`config.mk`:
```
export PLATFORM = ihp-sg13g2
export DESIGN_NAME = mul_div_sequencer
export DESIGN_NICKNAME = d
export VERILOG_FILES = /design/src/rtl/mul_div_sequencer.sv
export SDC_FILE = /design/constraint.sdc
export NUM_CORES = 1
export LEC_CHECK = 0
export ABC_AREA = 0
export BUFFER_PORTS_ARGS = -buffer_cell sg13g2_buf_2
export CORE_AREA = 18 18 335 244
export DETAILED_ROUTE_END_ITERATION = 8
export DIE_AREA = 0 0 353 262
export PLACE_DENSITY_LB_ADDON = 0.1
export SLEW_MARGIN = 0
export SYNTH_ARGS = -nofsm -noshare
export SYNTH_HDL_FRONTEND = slang
export SYNTH_SLANG_ARGS = --single-unit
```
`constraint.sdc`:
```
create_clock -name clk -period 7.25 [get_ports clk]
set_input_delay 0.3625 -clock clk [delete_from_list [all_inputs] [get_ports clk]]
set_output_delay 0.3625 -clock clk [all_outputs]
set_load 0.01 [all_outputs]
```
`src/rtl/mul_div_sequencer.sv`:
```
// mul_div_sequencer: iterative RV32M multiply/divide unit for the Execute stage.
// Runs one shift-add (multiply) or restoring shift-subtract (divide) step per cycle
// on operand magnitudes, then fixes the sign when the result is written.
// Divide-by-zero and signed-overflow divides skip the iteration entirely.
// Ports:
//   clk, rstN         clock (rising edge) and asynchronous active-low reset
//   start             EX stage holds a valid M op (level)
//   func3             RV32M op select (MUL..REMU)
//   operandA/B        rs1 / rs2 values
//   flush             abort any op in flight
//   stallReq          freeze IF/ID/EX this cycle (combinational)
//   busy              FSM not idle
//   resultValid       result valid this cycle (one pulse)
//   result            registered result, updated on entry to DONE
module mul_div_sequencer #(
   parameter int unsigned XLEN = 32
) (
   input  logic            clk,
   input  logic            rstN,
   input  logic            start,
   input  logic [2:0]      func3,
   input  logic [XLEN-1:0] operandA,
   input  logic [XLEN-1:0] operandB,
   input  logic            flush,
   output logic            stallReq,
   output logic            busy,
   output logic            resultValid,
   output logic [XLEN-1:0] result
);

   localparam int unsigned CNT_W = $clog2(XLEN);
   localparam logic [XLEN-1:0] MIN_NEG = {1'b1, {(XLEN-1){1'b0}}};

   typedef enum logic [1:0] {
      S_IDLE = 2'd0,
      S_CALC = 2'd1,
      S_DONE = 2'd2
   } state_t;

   state_t              r_state;
   state_t              w_state_nxt;
   logic [CNT_W-1:0]    r_cnt;
   logic [2:0]          r_func3;
   logic [XLEN-1:0]     r_mag_a;
   logic [XLEN-1:0]     r_mag_b;
   logic                r_neg_res;
   logic                r_neg_rem;
   logic [2*XLEN-1:0]   r_acc;
   logic [XLEN-1:0]     r_result;

   logic                w_accept;
   logic                w_calc_step;
   logic                w_signed_a;
   logic                w_signed_b;
   logic                w_neg_a;
   logic                w_neg_b;
   logic [XLEN-1:0]     w_mag_a_in;
   logic [XLEN-1:0]     w_mag_b_in;
   logic                w_div_zero;
   logic                w_div_ovf;
   logic                w_special;
   logic [XLEN-1:0]     w_special_val;
   logic [XLEN-1:0]     w_addend;
   logic [XLEN:0]       w_mul_sum;
   logic [2*XLEN-1:0]   w_mul_acc;
   logic [XLEN:0]       w_rem_sh;
   logic [XLEN:0]       w_rem_diff;
   logic [2*XLEN-1:0]   w_div_acc;
   logic [2*XLEN-1:0]   w_acc_step;
   logic [2*XLEN-1:0]   w_prod;
   logic [XLEN-1:0]     w_quot;
   logic [XLEN-1:0]     w_rem;
   logic [XLEN-1:0]     w_final;

   // Operand decode at accept: signedness, magnitudes, fast-path detection
   assign w_signed_a    = func3[2] ? ~func3[0] : (func3[1:0] != 2'b11);
   assign w_signed_b    = func3[2] ? ~func3[0] : ~func3[1];
   assign w_neg_a       = w_signed_a & operandA[XLEN-1];
   assign w_neg_b       = w_signed_b & operandB[XLEN-1];
   assign w_mag_a_in    = w_neg_a ? -operandA : operandA;
   assign w_mag_b_in    = w_neg_b ? -operandB : operandB;
   assign w_div_zero    = (operandB == '0);
   assign w_div_ovf     = ~func3[0] & (operandA == MIN_NEG) & (operandB == '1);
   assign w_special     = func3[2] & (w_div_zero | w_div_ovf);
   assign w_special_val = w_div_zero ? (func3[1] ? operandA : '1)
                                     : (func3[1] ? '0 : MIN_NEG);

   // Multiply step: acc = {partial product high, remaining multiplier bits}
   assign w_addend  = r_acc[0] ? r_mag_a : '0;
   assign w_mul_sum = {1'b0, r_acc[2*XLEN-1:XLEN]} + {1'b0, w_addend};
   assign w_mul_acc = {w_mul_sum, r_acc[XLEN-1:1]};

   // Divide step: acc = {partial remainder, dividend bits shifting into quotient};
   // the borrow bit of the trial subtract decides restore vs. keep
   assign w_rem_sh   = {r_acc[2*XLEN-1:XLEN], r_acc[XLEN-1]};
   assign w_rem_diff = w_rem_sh - {1'b0, r_mag_b};
   assign w_div_acc  = w_rem_diff[XLEN] ? {w_rem_sh[XLEN-1:0], r_acc[XLEN-2:0], 1'b0}
                                        : {w_rem_diff[XLEN-1:0], r_acc[XLEN-2:0], 1'b1};

   assign w_acc_step = r_func3[2] ? w_div_acc : w_mul_acc;

   // Sign fix-up applied to the final step's value as it is written to result
   assign w_prod = r_neg_res ? -w_acc_step : w_acc_step;
   assign w_quot = r_neg_res ? -w_acc_step[XLEN-1:0] : w_acc_step[XLEN-1:0];
   assign w_rem  = r_neg_rem ? -w_acc_step[2*XLEN-1:XLEN] : w_acc_step[2*XLEN-1:XLEN];

   always_comb begin
      w_final = w_prod[2*XLEN-1:XLEN];
      case (r_func3)
         3'b000:         w_final = w_prod[XLEN-1:0];
         3'b100, 3'b101: w_final = w_quot;
         3'b110, 3'b111: w_final = w_rem;
         default:        w_final = w_prod[2*XLEN-1:XLEN];
      endcase
   end

   // State register
   always_ff @(posedge clk or negedge rstN) begin
      if (!rstN) r_state <= S_IDLE;
      else       r_state <= w_state_nxt;
   end

   // Next-state logic; flush overrides everything
   always_comb begin
      w_state_nxt = r_state;
      if (flush) begin
         w_state_nxt = S_IDLE;
      end else begin
         case (r_state)
            S_IDLE:  if (start) w_state_nxt = w_special ? S_DONE : S_CALC;
            S_CALC:  if (r_cnt == '0) w_state_nxt = S_DONE;
            S_DONE:  w_state_nxt = S_IDLE;
            default: w_state_nxt = S_IDLE;
         endcase
      end
   end

   // Output and datapath-control decode
   always_comb begin
      w_accept    = 1'b0;
      w_calc_step = 1'b0;
      stallReq    = 1'b0;
      busy        = (r_state != S_IDLE);
      resultValid = (r_state == S_DONE);
      case (r_state)
         S_IDLE: begin
            w_accept = start & ~flush;
            stallReq = start & ~flush;
         end
         S_CALC: begin
            w_calc_step = ~flush;
            stallReq    = 1'b1;
         end
         default: ;
      endcase
   end

   // Datapath: operand latch at accept, one iteration per CALC cycle
   always_ff @(posedge clk or negedge rstN) begin
      if (!rstN) begin
         r_cnt     <= '0;
         r_func3   <= '0;
         r_mag_a   <= '0;
         r_mag_b   <= '0;
         r_neg_res <= 1'b0;
         r_neg_rem <= 1'b0;
         r_acc     <= '0;
         r_result  <= '0;
      end else if (w_accept) begin
         r_func3   <= func3;
         r_mag_a   <= w_mag_a_in;
         r_mag_b   <= w_mag_b_in;
         r_neg_res <= w_neg_a ^ w_neg_b;
         r_neg_rem <= w_neg_a;
         r_cnt     <= CNT_W'(XLEN-1);
         r_acc     <= func3[2] ? {{XLEN{1'b0}}, w_mag_a_in} : {{XLEN{1'b0}}, w_mag_b_in};
         if (w_special) r_result <= w_special_val;
      end else if (w_calc_step) begin
         r_acc <= w_acc_step;
         r_cnt <= r_cnt - CNT_W'(1);
         if (r_cnt == '0) r_result <= w_final;
      end
   end

   assign result = r_result;

endmodule

```
==> results by group <==
Drt
  – DRT Wirelength: 103000 um
  – Post-route ant nets: 0
  – Routed WL per cell: 35.7 um
  – Routed via count: 20800
  – DRC: 0
  – First DRT Iteration DRCs: 1625
  – Vias per std cell: 7.18
  – Drt pass-1 iters: 8

GRT
  – Vias in the first global route: 20200
  – Tot GR Track Use: 14.3%
  – Grt total ovfl: 0
  – First-pass GRT wire length: 151000 um
  – Largest net degree at the start of global routing: 17
  – Initial antenna violation count: 0

STA
  – Final TNS setup: 0 ns
  – Final setup margin: 2.36 ns
  – Final period util: 67.4%
  – Hold_ws: 0.275 ns
  – Clk_skew: 0.0179 ns
  – Max Slew Vio Count: 0
  – Fmax: 205 MHz
  – Max-fanout violation count: 1
  – Tmin final: 4.89 ns
  – Slew @ Worst Pin: 0.836 ns
  – Worst slew margin: 66.7%
  – Unrepaired setup endpoints after global routing: false
  – Hold Fails Final Rpt: 0
  – Final-report setup violation count: 0

Synth
  – Top cells by count, synth: 341 x o21ai_1, 312 x nand2_1, 266 x buf_1, 253 x nor2_1, 197 x a21oi_1
  – Count leader, synth: o21ai_1
  – Mapped Area: 35000 um^2
  – Synth top area share: 24.1%
  – Synth Warn #: 1
  – Syn nets: 2928
  – Synth area leaders: dfrbpq_1 24%, o21ai_1 8.9%, nand2_1 6.5%
  – Synth Flop Type: dfrbpq_1
  – Register area share after synthesis: 24.1%
  – Cell taking the most area after synthesis: dfrbpq_1
  – FF+latch count, synth: 172
  – Average cell area after synthesis: 12.2 um^2
  – Yosys cell types: 38
  – Post-Syn Instances: 2857

Clocking
  – CTS tree: built
  – Cts repair resizes: 0
  – Clock transition at the registers of the reported paths: 0.02 ns
  – H-Tree Depth: 5
  – Post-CTS Hold Fix Bufs: 0
  – Num CTS Buffers: 49
  – Clk root buf: buf_16
  – # Post-CTS Setup Buffers: 0
  – Worst-Skew Late Latency: 0.31 ns
  – Clock buffer depth: 3
  – TritonCTS Sinks: 172

Floorplanning
  – Total core area: 70500 um^2
  – Chip width: 353 um
  – Initial core utilization: 49.5%
  – Boundary Pins: 106
  – # rows: 59
  – Well Taps: 0
  – Chip Height: 262 um
  – Die ar.: 92500 um^2

Cells and area
  – Non-Filler Instances: 2893
  – Share of cells above drive strength 1: 6.26%
  – Final nets: 2954
  – Ant diodes: 0
  – Synthesis-to-layout area growth: 4.56%

Critical path
  – Critical path peak fanout: 8
  – CP required: 7.44 ns
  – Worst setup EP type: flip-flop
  – Startpoint types: flip-flop
  – CP arrival: 5.07 ns
  – Crit path kind: reg -> reg

Placed design
  – Cells after DPL: 2832
  – PortBufs: 105
  – Final HPWL DP: 86000 um
  – Final estimated routing congestion in global placement: 0.569
  – Place WS: 2.67 ns

Power and ir drop
  – VDD IR max: 5.06 mV
  – Lkg Pwr: 2290 nW
  – Pwr Density: 163 nW/um^2

Hold path
  – HP Class: in -> async

Outcome
  – Failing checks: fanout limit
  – Outcome: finished with violations

Flow run
  – MaxCap Viol Count: 0
==> area by class of cell <==
| type | count | area (um^2) |
|---|---|---|
| Fill cell | 4255 | 34000 |
| Multi-Input combinational cell | 2203 | 22500 |
| Sequential cell | 172 | 8430 |
| Timing Repair Buffer | 349 | 2720 |
| Clock buffer | 49 | 2220 |
| Inverter | 108 | 597 |
| Clock inverter | 12 | 65.3 |
==> routing by layer <==
layer | up-vias | global-route usage (%) | wire (um)
Metal1 | 9877 | - | -
Metal2 | 9910 | 31.6 | 45700
Metal3 | 953 | 25.7 | 51400
Metal4 | 31 | 0.249 | 5770
Metal5 | - | 0.153 | 510
==> worst max-delay path, cell delays in order, from the launching register on <==
cell      delay [ns]
dfrbpq_1        0.29
nor2b_1         0.09
nand2b_1        0.12
a221oi_1        0.41
nand3_1         0.44
nand2_1         0.22
o21ai_1         0.14
a22oi_1         0.13
buf_1           0.26
buf_1           0.20
buf_1           0.20
or4_1           0.13
nand3_1         0.33
nor4_2          0.39
nand4_1         0.52
o21ai_1         0.22
xor2_1          0.10
a221oi_1        0.32
o21ai_1         0.12
mux2_1          0.13
==> state kept, by name, summed over array words and instances, names as in the netlist, 2 cells and up <==
signal	cells
r_mag_a	32
r_acc	64
r_state	2
r_cnt	5
r_func3	3
result	32
r_mag_b	32
==> logic make-up after synthesis <==
family | share of synthesized area [%]
simple gates | 29.0
compound gates | 20.9
buf+inv | 11.5
xor+xnor | 9.84
flops | 24.1
mux | 4.57
==> where the power goes <==
group	switching [mW]	internal [mW]
Combinational	1.80	0.981
Sequential	0.208	1.57
Clock	0.415	0.984
==> worst paths after layout <==
path	startpoint	slack, ns	cells after the start	end
max reg2reg	r_mag_b[19]$_DFFE_PN0P_	2.36	19	result[17]$_DFFE_PN0P_
min reg2reg	result[5]$_DFFE_PN0P_	0.30	2	result[5]$_DFFE_PN0P_
min	rstN	0.28	1	result[6]$_DFFE_PN0P_
max	r_mag_b[19]$_DFFE_PN0P_	2.36	19	result[17]$_DFFE_PN0P_
max in group asynchronous	rstN	5.52	6	r_mag_b[31]$_DFFE_PN0P_
min in group clk	result[5]$_DFFE_PN0P_	0.30	2	result[5]$_DFFE_PN0P_
==> layout by cell type (no fill, tap or decap), types with 5 or more instances in the layout <==
master / instances
o21ai_1: 341
nand2_1: 312
nor2_1: 253
buf_1: 244
a21oi_1: 197
dfrbpq_1: 172
xnor2_1: 155
inv_1: 117
buf_2: 105
nand3_1: 95
a221oi_1: 89
mux2_1: 88
xor2_1: 82
nand2b_1: 75
and2_1: 72
nor2b_1: 62
a22oi_1: 60
nor3_1: 56
buf_16: 49
or2_1: 43
a21o_1: 38
nand4_1: 34
nor4_1: 29
or3_1: 26
and3_1: 25
or4_1: 20
nand3b_1: 17
nor4_2: 11
and4_1: 10
nor3_2: 5
nor2b_2: 5
==> per-stage QoR <==
step / total power, mW / area [um^2] / utilization (%)
floorplan: 3.87 / 35000 / -
global placement: 4.41 / 34300 / 48.6
detailed placement: 4.46 / 34300 / 48.6
CTS: 5.86 / 36500 / 51.8
global route: 6.24 / 36500 / 51.8
finish: 5.96 / 36500 / 51.8
(Power assumes the default switching activity.)
